<file path="src/rtl/branch_predictor_bht.sv">
// branch_predictor_bht
//   Conditional-branch direction predictor built from a table of 2-bit saturating counters.
//   D stage reads the table and requests a fetch redirect to PC+imm when the entry predicts taken.
//   The prediction is carried to E, where it is compared with the resolved direction. A wrong
//   prediction raises a mispredict flush with the recovery PC. Resolved branches then train the
//   table and update the perf counters.
//
// Ports
//   i_clk, i_rst         clock, synchronous active-high reset
//   i_pc_d, i_imm_d      D-stage PC and sign-extended B-type immediate
//   i_branch_d           D instruction is a conditional branch
//   i_stall_e, i_flush_e hold / bubble the D/E prediction register
//   i_branch_e           E instruction is a conditional branch
//   i_branch_taken_e     resolved direction in E
//   i_pc_e               PC of the E instruction
//   i_pc_target_e        resolved branch target in E
//   o_pred_redirect_d    fetch must redirect to o_pred_target_d
//   o_pred_target_d      i_pc_d + i_imm_d
//   o_pred_taken_e       prediction carried for the E instruction
//   o_mispredict_e       flush F/D and redirect fetch to o_recover_pc_e
//   o_recover_pc_e       correct next PC for the E instruction
//   o_branch_cnt         branches retired through E
//   o_mispredict_cnt     mispredicted branches
module branch_predictor_bht #(
    parameter int unsigned INDEX_BITS   = 6,
    parameter logic [1:0]  COUNTER_INIT = 2'b01,
    parameter int unsigned CNT_W        = 16
) (
    input  logic             i_clk,
    input  logic             i_rst,
    input  logic [31:0]      i_pc_d,
    input  logic [31:0]      i_imm_d,
    input  logic             i_branch_d,
    input  logic             i_stall_e,
    input  logic             i_flush_e,
    input  logic             i_branch_e,
    input  logic             i_branch_taken_e,
    input  logic [31:0]      i_pc_e,
    input  logic [31:0]      i_pc_target_e,
    output logic             o_pred_redirect_d,
    output logic [31:0]      o_pred_target_d,
    output logic             o_pred_taken_e,
    output logic             o_mispredict_e,
    output logic [31:0]      o_recover_pc_e,
    output logic [CNT_W-1:0] o_branch_cnt,
    output logic [CNT_W-1:0] o_mispredict_cnt
);

    localparam int unsigned Entries = 1 << INDEX_BITS;

    logic [1:0]            bht_q [Entries];
    logic [INDEX_BITS-1:0] rd_idx;
    logic [INDEX_BITS-1:0] idx_e_q;
    logic                  pred_taken_e_q;
    logic [CNT_W-1:0]      branch_cnt_q;
    logic [CNT_W-1:0]      mispredict_cnt_q;
    logic [1:0]            ctr_cur;
    logic [1:0]            ctr_nxt;
    logic                  train;

    // D stage
    always_comb begin
        rd_idx            = i_pc_d[INDEX_BITS+1:2];
        o_pred_redirect_d = i_branch_d & bht_q[rd_idx][1];
        o_pred_target_d   = i_pc_d + i_imm_d;
    end

    // E stage
    always_comb begin
        o_pred_taken_e = pred_taken_e_q;
        o_mispredict_e = i_branch_e & (i_branch_taken_e ^ pred_taken_e_q) & ~i_rst;
        o_recover_pc_e = (i_branch_e & i_branch_taken_e) ? i_pc_target_e : i_pc_e + 32'd4;
        // A stalled branch is counted/trained only on the cycle it leaves E.
        train          = i_branch_e & ~i_stall_e & ~i_rst;
    end

    // Saturating counter update for the entry captured with the E instruction
    always_comb begin
        ctr_cur = bht_q[idx_e_q];
        ctr_nxt = ctr_cur;
        if (i_branch_taken_e) begin
            if (ctr_cur != 2'b11) ctr_nxt = ctr_cur + 2'd1;
        end else begin
            if (ctr_cur != 2'b00) ctr_nxt = ctr_cur - 2'd1;
        end
    end

    always_ff @(posedge i_clk) begin
        if (i_rst) begin
            for (int i = 0; i < Entries; i++) bht_q[i] <= COUNTER_INIT;
            pred_taken_e_q   <= 1'b0;
            idx_e_q          <= '0;
            branch_cnt_q     <= '0;
            mispredict_cnt_q <= '0;
        end else begin
            if (i_flush_e) begin
                pred_taken_e_q <= 1'b0;
                idx_e_q        <= '0;
            end else if (!i_stall_e) begin
                pred_taken_e_q <= o_pred_redirect_d;
                idx_e_q        <= rd_idx;
            end
            // D reads in this cycle still see the old entry; no bypass.
            if (train) begin
                bht_q[idx_e_q] <= ctr_nxt;
                branch_cnt_q   <= branch_cnt_q + CNT_W'(1);
                if (o_mispredict_e) mispredict_cnt_q <= mispredict_cnt_q + CNT_W'(1);
            end
        end
    end

    assign o_branch_cnt     = branch_cnt_q;
    assign o_mispredict_cnt = mispredict_cnt_q;

endmodule

</file>
<file path="config.mk">
export PLATFORM = ihp-sg13g2
export DESIGN_NAME = branch_predictor_bht
export DESIGN_NICKNAME = d
export VERILOG_FILES = /design/src/rtl/branch_predictor_bht.sv
export SDC_FILE = /design/constraint.sdc
export NUM_CORES = 1
export LEC_CHECK = 0
export CORE_ASPECT_RATIO = 1.5
export CORE_MARGIN = 20
export CORE_UTILIZATION = 59
export CTS_CLUSTER_DIAMETER = 60
export DETAILED_ROUTE_END_ITERATION = 10
export DONT_BUFFER_PORTS = 1
export PLACE_DENSITY_LB_ADDON = 0.3
export SYNTH_ARGS = -nofsm -noshare
export SYNTH_HDL_FRONTEND = slang
export SYNTH_SLANG_ARGS = --single-unit
export TNS_END_PERCENT = 20
</file>
<file path="constraint.sdc">
create_clock -name i_clk -period 2.5 [get_ports i_clk]
set_clock_uncertainty 0.05 [all_clocks]
set_input_delay 0.125 -clock i_clk [delete_from_list [all_inputs] [get_ports i_clk]]
set_output_delay 0.125 -clock i_clk [all_outputs]
set_load 0.02 [all_outputs]
</file>
<file path="ihp-sg13g2_excerpts/config.mk">
# Excerpt of ihp-sg13g2/config.mk
# The design's config.mk overrides what is set with ?=.
export DONT_USE_CELLS += \
sg13g2_lgcp_1 \
sg13g2_sighold \
sg13g2_slgcp_1 \
sg13g2_dfrbp_2
export MIN_ROUTING_LAYER    ?= Metal2
export MAX_ROUTING_LAYER    ?= Metal5
</file>
<file path="ihp-sg13g2_excerpts/tech.lef">
# Excerpt of ihp-sg13g2/lef/sg13g2_tech.lef
LAYER Metal1
  TYPE ROUTING ;
  DIRECTION HORIZONTAL ;
  PITCH 0.42 ;
  WIDTH 0.16 ;
END Metal1
LAYER Metal2
  TYPE ROUTING ;
  DIRECTION VERTICAL ;
  PITCH 0.48 ;
  WIDTH 0.20 ;
END Metal2
LAYER Metal3
  TYPE ROUTING ;
  DIRECTION HORIZONTAL ;
  PITCH 0.42 ;
  WIDTH 0.20 ;
END Metal3
LAYER Metal4
  TYPE ROUTING ;
  DIRECTION VERTICAL ;
  PITCH 0.48 ;
  WIDTH 0.20 ;
END Metal4
LAYER Metal5
  TYPE ROUTING ;
  DIRECTION HORIZONTAL ;
  PITCH 0.42 ;
  WIDTH 0.20 ;
END Metal5
# Excerpt of ihp-sg13g2/lef/sg13g2_stdcell.lef
SITE CoreSite
  CLASS CORE ;
  SIZE 0.48 BY 3.78 ;
END CoreSite
</file>
<file path="ihp-sg13g2_excerpts/setRC.tcl">
# Excerpt of ihp-sg13g2/setRC.tcl
# kohm/um and pF/um, for estimates until the routed wires are extracted.
set_layer_rc -layer Metal2 -resistance 2.53519E-03 -capacitance 1.69121E-04
set_layer_rc -layer Metal3 -resistance 1.54329E-03 -capacitance 1.82832E-04
set_layer_rc -layer Metal4 -resistance 6.31424E-04 -capacitance 1.66454E-04
set_layer_rc -layer Metal5 -resistance 6.84051E-04 -capacitance 8.57431E-05
set_wire_rc -signal -resistance 2.07259E-03 -capacitance 1.73072E-04
set_wire_rc -clock -resistance 2.48603E-03 -capacitance 1.44812E-04
</file>
<file path="ihp-sg13g2_excerpts/cells.lib">
/* Excerpt of the cell library that the flow read, with its values unchanged. It holds, for a
   selection of cell families, the type with the most instances after synthesis of the first run. It
   also covers part of the worst setup path after layout of the first run. Some of that path's arcs
   have their delay table, in full. Further tables are examples, with their first few index points
   only. Everything else is left out. */
/* ihp-sg13g2/lib/sg13g2_stdcell_typ_1p20V_25C.lib */
library (sg13g2_stdcell_typ_1p20V_25C) {
  delay_model : table_lookup;
  capacitive_load_unit (1,pf);
  leakage_power_unit : "1pW";
  time_unit : "1ns";
  voltage_unit : "1V";
  nom_temperature : 25;
  nom_voltage : 1.2;
  operating_conditions (sg13g2_stdcell_typ_1p20V_25C) {
    process : 1;
    temperature : 25;
    voltage : 1.2;
  }
  power_lut_template (POWER_7x7ds1) {
    variable_1 : input_transition_time;
    variable_2 : total_output_net_capacitance;
  }
  lu_table_template (TIMING_DELAY_7x7ds1) {
    variable_1 : input_net_transition;
    variable_2 : total_output_net_capacitance;
  }
  power_lut_template (passive_POWER_7x1ds1) {
    variable_1 : input_transition_time;
  }
  cell (sg13g2_a21oi_1) {
    area : 9.072;
    cell_leakage_power : 114.477;
    pin (Y) {
      direction : "output";
      function : "!((A1*A2)+B1)";
    }
    pin (A1) {
      direction : "input";
      capacitance : 0.00301392;
    }
    pin (A2) {
      direction : "input";
      capacitance : 0.00304949;
    }
    pin (B1) {
      direction : "input";
      capacitance : 0.00287829;
    }
  }
  cell (sg13g2_and3_1) {
    area : 12.7008;
    pin (X) {
      direction : "output";
      function : "(A*B*C)";
      timing () {
        related_pin : "C";
        timing_sense : positive_unate;
        timing_type : combinational;
        cell_rise (TIMING_DELAY_7x7ds1) {
          index_1 ("0.0186, 0.0966, 0.174, 0.3294, 0.6408, 1.263, 2.5074");
          index_2 ("0.001, 0.0234, 0.039, 0.0648, 0.108, 0.18, 0.3");
          values ( \
            "0.102966, 0.178324, 0.22243, 0.294124, 0.413739, 0.612853, 0.944214", \
            "0.132, 0.208011, 0.252019, 0.323793, 0.443281, 0.642261, 0.973695", \
            "0.152779, 0.230248, 0.274508, 0.346346, 0.466001, 0.665074, 0.997022", \
            "0.18448, 0.264937, 0.309197, 0.381143, 0.500783, 0.699853, 1.03113", \
            "0.230182, 0.31692, 0.361601, 0.433694, 0.553215, 0.752401, 1.08406", \
            "0.288852, 0.39, 0.4359, 0.508476, 0.62829, 0.827051, 1.15799", \
            "0.366046, 0.489932, 0.541633, 0.617824, 0.73948, 0.938305, 1.27002" \
          );
        }
      }
    }
    pin (A) {
      direction : "input";
      capacitance : 0.00253572;
    }
    pin (B) {
      direction : "input";
      capacitance : 0.00251441;
    }
    pin (C) {
      direction : "input";
      capacitance : 0.00252248;
    }
  }
  cell (sg13g2_dfrbpq_1) {
    area : 48.9888;
    cell_leakage_power : 510.516;
    pin (Q) {
      direction : "output";
      function : "IQ";
    }
    pin (CLK) {
      direction : "input";
      capacitance : 0.00276968;
      internal_power () {
        rise_power (passive_POWER_7x1ds1) {
          index_1 ("0.0186, 0.0966");
          values ( \
            "0.0110468, 0.0106605" \
          );
        }
      }
    }
    pin (D) {
      direction : "input";
      capacitance : 0.00141962;
    }
    pin (RESET_B) {
      direction : "input";
      capacitance : 0.00508666;
    }
    ff (IQ,IQN) {
      clear : "RESET_B'";
      clocked_on : "CLK";
      next_state : "D";
    }
  }
  cell (sg13g2_nand2_1) {
    area : 7.2576;
    cell_leakage_power : 81.2456;
    pin (Y) {
      direction : "output";
      function : "!(A*B)";
      timing () {
        related_pin : "B";
        timing_sense : negative_unate;
        timing_type : combinational;
        cell_fall (TIMING_DELAY_7x7ds1) {
          index_1 ("0.0186, 0.0966, 0.174, 0.3294, 0.6408, 1.263, 2.5074");
          index_2 ("0.001, 0.0234, 0.039, 0.0648, 0.108, 0.18, 0.3");
          values ( \
            "0.0350609, 0.128175, 0.191859, 0.297118, 0.473446, 0.766725, 1.25585", \
            "0.0596944, 0.16506, 0.229528, 0.335047, 0.5114, 0.805367, 1.2942", \
            "0.0739712, 0.196359, 0.264002, 0.370969, 0.547623, 0.84148, 1.33094", \
            "0.0923331, 0.247586, 0.323694, 0.43819, 0.618674, 0.913244, 1.40263", \
            "0.116725, 0.327295, 0.421046, 0.55329, 0.750662, 1.05624, 1.54838", \
            "0.151386, 0.445147, 0.56843, 0.735453, 0.970356, 1.31214, 1.83084", \
            "0.202186, 0.606791, 0.781096, 1.00635, 1.30755, 1.72415, 2.31785" \
          );
        }
      }
    }
    pin (A) {
      direction : "input";
      capacitance : 0.00288593;
    }
    pin (B) {
      direction : "input";
      capacitance : 0.00297812;
    }
  }
  cell (sg13g2_nor2_1) {
    area : 7.2576;
    cell_leakage_power : 82.9235;
    pin (Y) {
      direction : "output";
      function : "!(A+B)";
      internal_power () {
        related_pin : "B";
        rise_power (POWER_7x7ds1) {
          index_1 ("0.0186, 0.0966, 0.174");
          index_2 ("0.001, 0.0234");
          values ( \
            "0.00214703, 0.00254861", \
            "0.00206685, 0.00230515", \
            "0.00221496, 0.00228389" \
          );
        }
      }
    }
    pin (A) {
      direction : "input";
      capacitance : 0.00304068;
    }
    pin (B) {
      direction : "input";
      capacitance : 0.00291906;
    }
  }
}
</file>
# Cells and area after synthesis of the first run, for the excerpt's cell types

Cells by type:

| library cell     | count | total area (um^2) |
|---|---|---|
| nor2_1           | 239   | 1734.6 |
| dfrbpq_1         | 173   | 8475.1 |
| nand2_1          | 137   | 994.3 |
| a21oi_1          | 112   | 1016.1 |
| and3_1           | 12    | 152.4 |
| other types (29) | 619   | 8444.1 |
| all cells        | 1292  | 20816.5 |

# Worst setup path after layout of the first run, arc by arc

Extracted parasitics: loads include the wires, and delays are computed at the effective capacitance, not at the whole load.

Kind: input port to output port
Input arrival: 0.1250 ns

Arcs:

| library cell | pins    | edge in and out | wire delay to the input (ns) | slew at the input (ns) | fanout | load capacitance (pF) | arc delay (ns) | arrival at the output (ns) |
|---|---|---|---|---|---|---|---|---|
| and4_2       | D -> X  | rise -> rise    | 0.0001                       | 0.0002                 | 3      | 0.0152                | 0.1918         | 0.3169 |
| and3_1       | C -> X  | rise -> rise    | 0.0001                       | 0.0634                 | 4      | 0.0186                | 0.1789         | 0.4959 |
| and4_2       | D -> X  | rise -> rise    | 0.0003                       | 0.0906                 | 4      | 0.0176                | 0.2303         | 0.7265 |
| and4_2       | D -> X  | rise -> rise    | 0.0002                       | 0.0680                 | 3      | 0.0143                | 0.2148         | 0.9414 |
| nand3_1      | A -> Y  | rise -> fall    | 0.0002                       | 0.0617                 | 2      | 0.0129                | 0.1334         | 1.0750 |
| nor2_2       | B -> Y  | fall -> rise    | 0.0001                       | 0.1291                 | 3      | 0.0136                | 0.1059         | 1.1810 |
| nand3_1      | A -> Y  | rise -> fall    | 0.0001                       | 0.0878                 | 3      | 0.0147                | 0.1562         | 1.3373 |
| nor4_2       | D -> Y  | fall -> rise    | 0.0001                       | 0.1462                 | 2      | 0.0077                | 0.1396         | 1.4770 |
| and4_1       | D -> X  | rise -> rise    | 0.0001                       | 0.1370                 | 2      | 0.0097                | 0.2107         | 1.6878 |
| and2_2       | B -> X  | rise -> rise    | 0.0001                       | 0.0627                 | 3      | 0.0136                | 0.1270         | 1.8148 |
| nand2_1      | B -> Y  | rise -> fall    | 0.0001                       | 0.0451                 | 1      | 0.0055                | 0.0629         | 1.8777 |
| xor2_1       | B -> X  | fall -> fall    | 0.0000                       | 0.0439                 | 1      | 0.0042                | 0.1000         | 1.9777 |
| a21oi_1      | A2 -> Y | fall -> rise    | 0.0000                       | 0.0487                 | 1      | 0.0052                | 0.0911         | 2.0688 |
| buf_2        | A -> X  | rise -> rise    | 0.0000                       | 0.0710                 | 1      | 0.0258                | 0.1194         | 2.1882 |

Arrival: 2.1886 ns
Data required time: 2.3250 ns
Setup slack: 0.1364 ns

==> run summary, run 1 <==
GRT Util Overall = 0.112
synth unique cells = 34
Hold Path Stages = 4
total CTS buffers = 49
flop2flop setup slack = 0.15 ns
Routed WL per cell = 30.8 um
crit path DAT = 2.19 ns
Most common cell on crit path = and4_2
largest net degree at the start of global routing = 96
# IOs = 234
worst slew pin tran = 0.662 ns
most frequent cells in the layout = nor2_1, dfrbpq_1, tiehi
initial detailed-routing violation count = 712
fin crit share = 0.945
Clock transition at path regs = 0.03 ns
Seq/Total Area, Yosys = 0.407
Peak Freq = 423 MHz
routed vias/inst = 6.29
Total Power = 0.00710 W
Row Count = 60
worst hold start = i_branch_e
setup_tns = 0 ns
Initial DRT Pass Iterations = 4
Final Instance Count excl. Fillers = 1520
worst path cell trace = and4_2 > and3_1 > and4_2 > and4_2 > nand3_1 > nor2_2 > nand3_1 > nor4_2 > and4_1 > and2_2 > nand2_1 > xor2_1 > a21oi_1 > buf_2
Worst-Skew Late Latency = 0.37 ns
max incr delay on CP = 0.23 ns
Slowest cell on crit path = and4_2
CTS Sinks = 173
fill count = 1636
Core ar. = 34700 um2
Mapped Cells = 1292
max-fanout violation count = 3
number of global-route vias before repair = 8845
Max Fanout on Critical Path = 4
PwrDens = 297 nW/um2
Die X = 193 um
antenna diode count = 0
Setup crit start kind = input port
full die area = 52200 um2
Max-Cap Viols = 0
WL final = 46800 um
Syn-to-layout area delta = 14.8%
Slew Limit Headroom = 0.736
Synth warnings = 1
DRT antenna net count = 0
synthesized area = 20800 um2
minimum clock period = 2.36 ns
Reg2Reg Depth = 10
Clock Tree Root = buf_8
Final nets = 1644
top post-synthesis cells by area = dfrbpq_1, mux4_1, nor2_1
VDD IR max = 6.65 mV
hpwl dp = 34000 um
CTS tree = built
failing checks = fanout limit
DRC viols = 0
Yosys reg bits = 173
pins over their slew limit = 0
number of well taps = 0
Top FF cell, synth = dfrbpq_1
dpl cells = 1422
Min-Delay Path Class = input port to flip-flop
Initial Utilization = 0.599
Final Hold Fails = 0
Worst R2R End = bht_q[1][0]
first-pass GRT wire length = 66300 um
depth of the CTS H-tree = 5
Clock Path Buffers = 3
Setup Crit Path Kind = input port to output port
initial antenna violation count = 0
outcome = finished, violations left
RD Place Congestion = 0.499
commonest non-fill, non-tap cell in the layout = nor2_1
area leader, netlist = dfrbpq_1
PortBufs = 0
synthesized area per cell = 16.1 um2
global route overflow = 0
LEAKAGE = 812 nW
share of cells above drive strength 1 = 0.0487
worst hold endpoint = o_branch_cnt[0]
Setup crit end kind = output port
final setup fails = 0
Critical Path RT = 2.33 ns
die height = 270 um
Synth top area share = 0.407
DR vias = 9560
where the power goes:
part | total [W] | internal, W | switching (W)
logic | 0.000627 | 0.000244 | 0.000383
registers | 0.00363 | 0.00361 | 0.0000127
clock network | 0.00285 | 0.00191 | 0.000936
logic make-up (layout without fill, tap and decap cells):
logic type	after synthesis	in the layout	synth area share
other	1	173	0.000349
AND/OR/NAND/NOR	562	562	0.218
flip-flops	173	173	0.407
XOR/XNOR	123	123	0.0858
buffers and inverters	126	182	0.0419
multiplexers	113	113	0.158
AO/OA/AOI/OAI	194	194	0.0887
sequential cells by signal (all words and copies together), names as in the netlist, named ones only:
name              cells
o_pred_taken_e        1
o_mispredict_cnt     16
idx_e_q               6
o_branch_cnt         16
bht_q               128
cell usage after synthesis (5+ instances only):
master	n
o21ai_1	60
xnor2_1	75
xor2_1	48
a221oi_1	7
nand2b_1	29
dfrbpq_1	173
and3_1	12
buf_2	5
nand2_1	137
a21o_1	10
nor2_1	239
mux2_1	51
nor2b_1	53
nand4_1	8
a21oi_1	112
and2_1	9
buf_1	88
nor3_1	13
or2_1	16
nand3_1	31
mux4_1	62
inv_1	32
critical path: cells and delay by family:
kind            cells  cell delay, ns
compound gates      1            0.09
simple gates       11            1.75
buf+inv             1            0.12
xor+xnor            1            0.10
worst max path at each step:
stage | startpoint | slack, ns | endpoint | cells after the start
after detailed placement | i_pc_e[5] | 0.08 | o_recover_pc_e[31] | 13
final | i_pc_e[5] | 0.14 | o_recover_pc_e[30] | 14
after global placement | i_pc_e[5] | 0.13 | o_recover_pc_e[31] | 13
after CTS | i_pc_e[5] | 0.07 | o_recover_pc_e[30] | 14
after global routing | i_pc_e[5] | -0.009 | o_recover_pc_e[30] | 14
after floorplan | i_pc_e[5] | 0.13 | o_recover_pc_e[30] | 15
per-stage QoR:
stage | util | hold WS (ns) | instance area (um2) | setup WS (ns)
after floorplan | - | 0.237 | 22100 | 0.128
after global placement | 0.628 | 0.196 | 21800 | 0.135
after detailed placement | 0.628 | 0.201 | 21800 | 0.0817
after CTS | 0.681 | 0.00355 | 23600 | 0.0732
after global routing | 0.688 | 0.0204 | 23900 | -0.00872
final | 0.688 | 0.0225 | 23900 | 0.136
timing repair:
| item | in CTS | in global routing |
|---|---|---|
| endpoints found under the hold margin | 64 | 1 |
| setup buffers | 0 | 1 |
| endpoints found under the setup margin | 0 | 3 |
| resized for setup | 0 | 2 |
| hold buffers | 15 | 6 |
area by class of cell:
cell class / count / area [um2] / area share
Tie cell: 173 / 1260 / 0.0526
Inverter: 32 / 174 / 0.00729
Clock inverter: 13 / 70.8 / 0.00296
Timing Repair Buffer: 88 / 938 / 0.0393
Sequential cell: 173 / 8480 / 0.355
Multi-Input combinational cell: 992 / 11500 / 0.480
Clock buffer: 49 / 1500 / 0.0630
layer usage:
layer / GRT usage / routed length (um)
Metal2: 0.298 / 24400
Metal3: 0.162 / 19800
Metal4: 0.00261 / 2500
Metal5: 0 / 83
Power figures use the tool's default switching activity.
==> run 2, diff against run 1 <==
- CORE_UTILIZATION: 59 -> 50
==> run 2 against run 1 <==
The flow still finishes with violations (fanout limit). Register-to-register slack improved by 0.09 ns. First-iteration DRC count decreased by 1.4%. Final area grew 1.0%. Via count is 1.5% higher. Flip-flop and latch count unchanged. Core utilization down 9.6 points. Sequential power about the same. Routed wire length increased by 1.1%. Setup slack gained 0.0025 ns. Cell count increased by 2.0%. Clock power hardly changed. Critical path type unchanged.
==> run summary, run 2 (synthesis results as in run 1) <==
outcome = finished, violations left (unchanged)
failing checks = fanout limit (unchanged)
most frequent cells in the layout = nor2_1, tiehi, dfrbpq_1 (was nor2_1, dfrbpq_1, tiehi)
Max-Cap Viols = 0 (unchanged)
Crit path max-delay family = simple AND/OR/NAND/NOR gates (unchanged)
Clock Path Buffers = 3 (unchanged)
worst path cell trace = and4_2 > and3_1 > and4_1 > and4_2 > nand3_1 > nor2_2 > nand3_1 > buf_1 > buf_1 > buf_1 > buf_1 > buf_1 > buf_1 > buf_1 > buf_1 > buf_1 > xnor2_1 > a21oi_1 (was and4_2 > and3_1 > and4_2 > and4_2 > nand3_1 > nor2_2 > nand3_1 > nor4_2 > and4_1 > and2_2 > nand2_1 > xor2_1 > a21oi_1 > buf_2)
Row Count = 65 (was 60)
post-route design area = 24100 um2 (was 23900 um2)
Setup Crit Path Kind = input port to output port (unchanged)
Placed Area = 21900 um2 (was 21800 um2)
PortBufs = 0 (unchanged)
DRT antenna net count = 0 (unchanged)
VDD IR max = 5.71 mV (was 6.65 mV)
full die area = 59900 um2 (was 52200 um2)
Final Instance Count excl. Fillers = 1551 (was 1520)
dpl cells = 1427 (was 1422)
final setup fails = 0 (unchanged)
crit path DAT = 2.19 ns (about the same)
Syn-to-layout area delta = 15.9% (was 14.8%)
share of cells above drive strength 1 = 0.0484 (was 0.0487)
largest net degree at the start of global routing = 131 (was 96)
commonest non-fill, non-tap cell in the layout = nor2_1 (unchanged)
Clock Tree Root = buf_8 (unchanged)
worst path bufs/invs = 9 (was 1)
Initial Utilization = 0.510 (was 0.599)
Die X = 207 um (was 193 um)
Slew Limit Headroom = 0.759 (was 0.736)
hold slack = 0.0429 ns (was 0.0225 ns)
depth of the CTS H-tree = 5 (unchanged)
Max Fanout on Critical Path = 4 (unchanged)
Setup crit end kind = output port (unchanged)
Final Hold Fails = 0 (unchanged)
Storage cell area = 8480 um2 (about the same)
Worst-Skew Late Latency = 0.38 ns (was 0.37 ns)
Setup crit start kind = input port (unchanged)
Initial DRT Pass Iterations = 4 (unchanged)
WL final = 47300 um (was 46800 um)
antenna diode count = 0 (unchanged)
Largest Register = bht_q (unchanged)
Critical Path RT = 2.33 ns (about the same)
fin crit share = 0.944 (was 0.945)
Slowest cell on crit path = and4_2 (unchanged)
Final nets = 1675 (was 1644)
Peak Freq = 424 MHz (was 423 MHz)
DR vias = 9706 (was 9560)
minimum clock period = 2.36 ns (about the same)
multi-input logic area = 11500 um2 (about the same)
initial detailed-routing violation count = 702 (was 712)
RD Place Congestion = 0.592 (was 0.499)
setup_tns = 0 ns (unchanged)
total CTS buffers = 49 (unchanged)
PwrDens = 294 nW/um2 (was 297 nW/um2)
Clock transition at path regs = 0.03 ns (about the same)
number of well taps = 0 (unchanged)
pins over their slew limit = 0 (unchanged)
RSZ-0062 raised after global routing = false
max-fanout violation count = 1 (was 3)
CTS tree = built (unchanged)
LEAKAGE = 1180 nW (was 812 nW)
worst slew pin tran = 0.605 ns (was 0.662 ns)
GRT Util Overall = 0.0987 (was 0.112)
Routed WL per cell = 30.5 um (was 30.8 um)
initial antenna violation count = 0 (unchanged)
# IOs = 234 (unchanged)
hpwl dp = 35100 um (was 34000 um)
max incr delay on CP = 0.23 ns (about the same)
final core occ = 0.591 (was 0.688)
fill count = 2105 (was 1636)
CTS Sinks = 173 (unchanged)
Largest register FFs = 128 (unchanged)
DRC viols = 0 (unchanged)
number of global-route vias before repair = 9085 (was 8845)
Most common cell on crit path = buf_1 (was and4_2)
die height = 290 um (was 270 um)
first-pass GRT wire length = 67400 um (was 66300 um)
routed vias/inst = 6.26 (was 6.29)
Core ar. = 40800 um2 (was 34700 um2)
global route overflow = 0 (unchanged)
Min-Delay Path Class = input port to flip-flop (unchanged)
-- run 2: cell types whose count changed in the layout (fill, tap and decap cells not counted), sizes merged --
| cell | delta |
|---|---|
| dlygate4sd3 | +1 |
| buf | +30 |
-- run 2: path summary, 6_finish.rpt --
path	slack, ns	to	start	depth (start not counted)
setup / recovery	0.14	o_recover_pc_e[19]	i_pc_e[5]	18
setup reg to reg	0.24	bht_q[55][0]	flip-flop	10
hold reg to reg	0.26	bht_q[51][1]	bht_q[51][1]	2
hold / removal	0.04	bht_q[61][1]	i_branch_taken_e	5
-- run 2: worst register-to-register path: stages, from the launching register on --
cell and delay, ns:
dfrbpq_1 0.32, buf_1 0.26, mux4_1 0.20, mux4_1 0.25, mux4_1 0.27, nor2b_1 0.10
a21o_1 0.21, buf_2 0.19, buf_4 0.15, nand2_1 0.07, o21ai_1 0.05
-- run 2: layout make-up --
class	instances	area share
flip-flops and latches	173	0.351
tie cells	173	0.0520
clock inverters	13	0.00293
clock buffers	49	0.0623
repair buffers	119	0.0488
inverters	32	0.00722
multi-input cells	992	0.475
-- run 2: power breakdown --
group / internal [W] / switching [W]
logic: 0.000243 / 0.000385
registers: 0.00362 / 0.0000133
clock network: 0.00191 / 0.000929
-- run 2: per-stage QoR --
step | total power (W) | worst slack [ns]
6_report | 0.00710 | 0.139
5_1_grt | 0.00728 | 0.00248
4_1_cts | 0.00710 | 0.0415
3_5_place_dp | 0.00423 | 0.107
3_3_place_gp | 0.00422 | 0.126
2_1_floorplan | 0.00417 | 0.128
-- run 2: what timing repair did --
action,CTS,global route
setup endpoints to repair,0,23
hold buffers,21,0
setup buffers,0,10
endpoints found under the hold margin,151,0
resized for setup,0,4
-- run 2: per-layer routing --
layer	up-vias	routed length (um)	global-route usage
Metal1	4912	-	-
Metal2	4500	24700	0.255
Metal3	292	20200	0.146
Metal4	2	2310	0.00469
Metal5	-	43	0
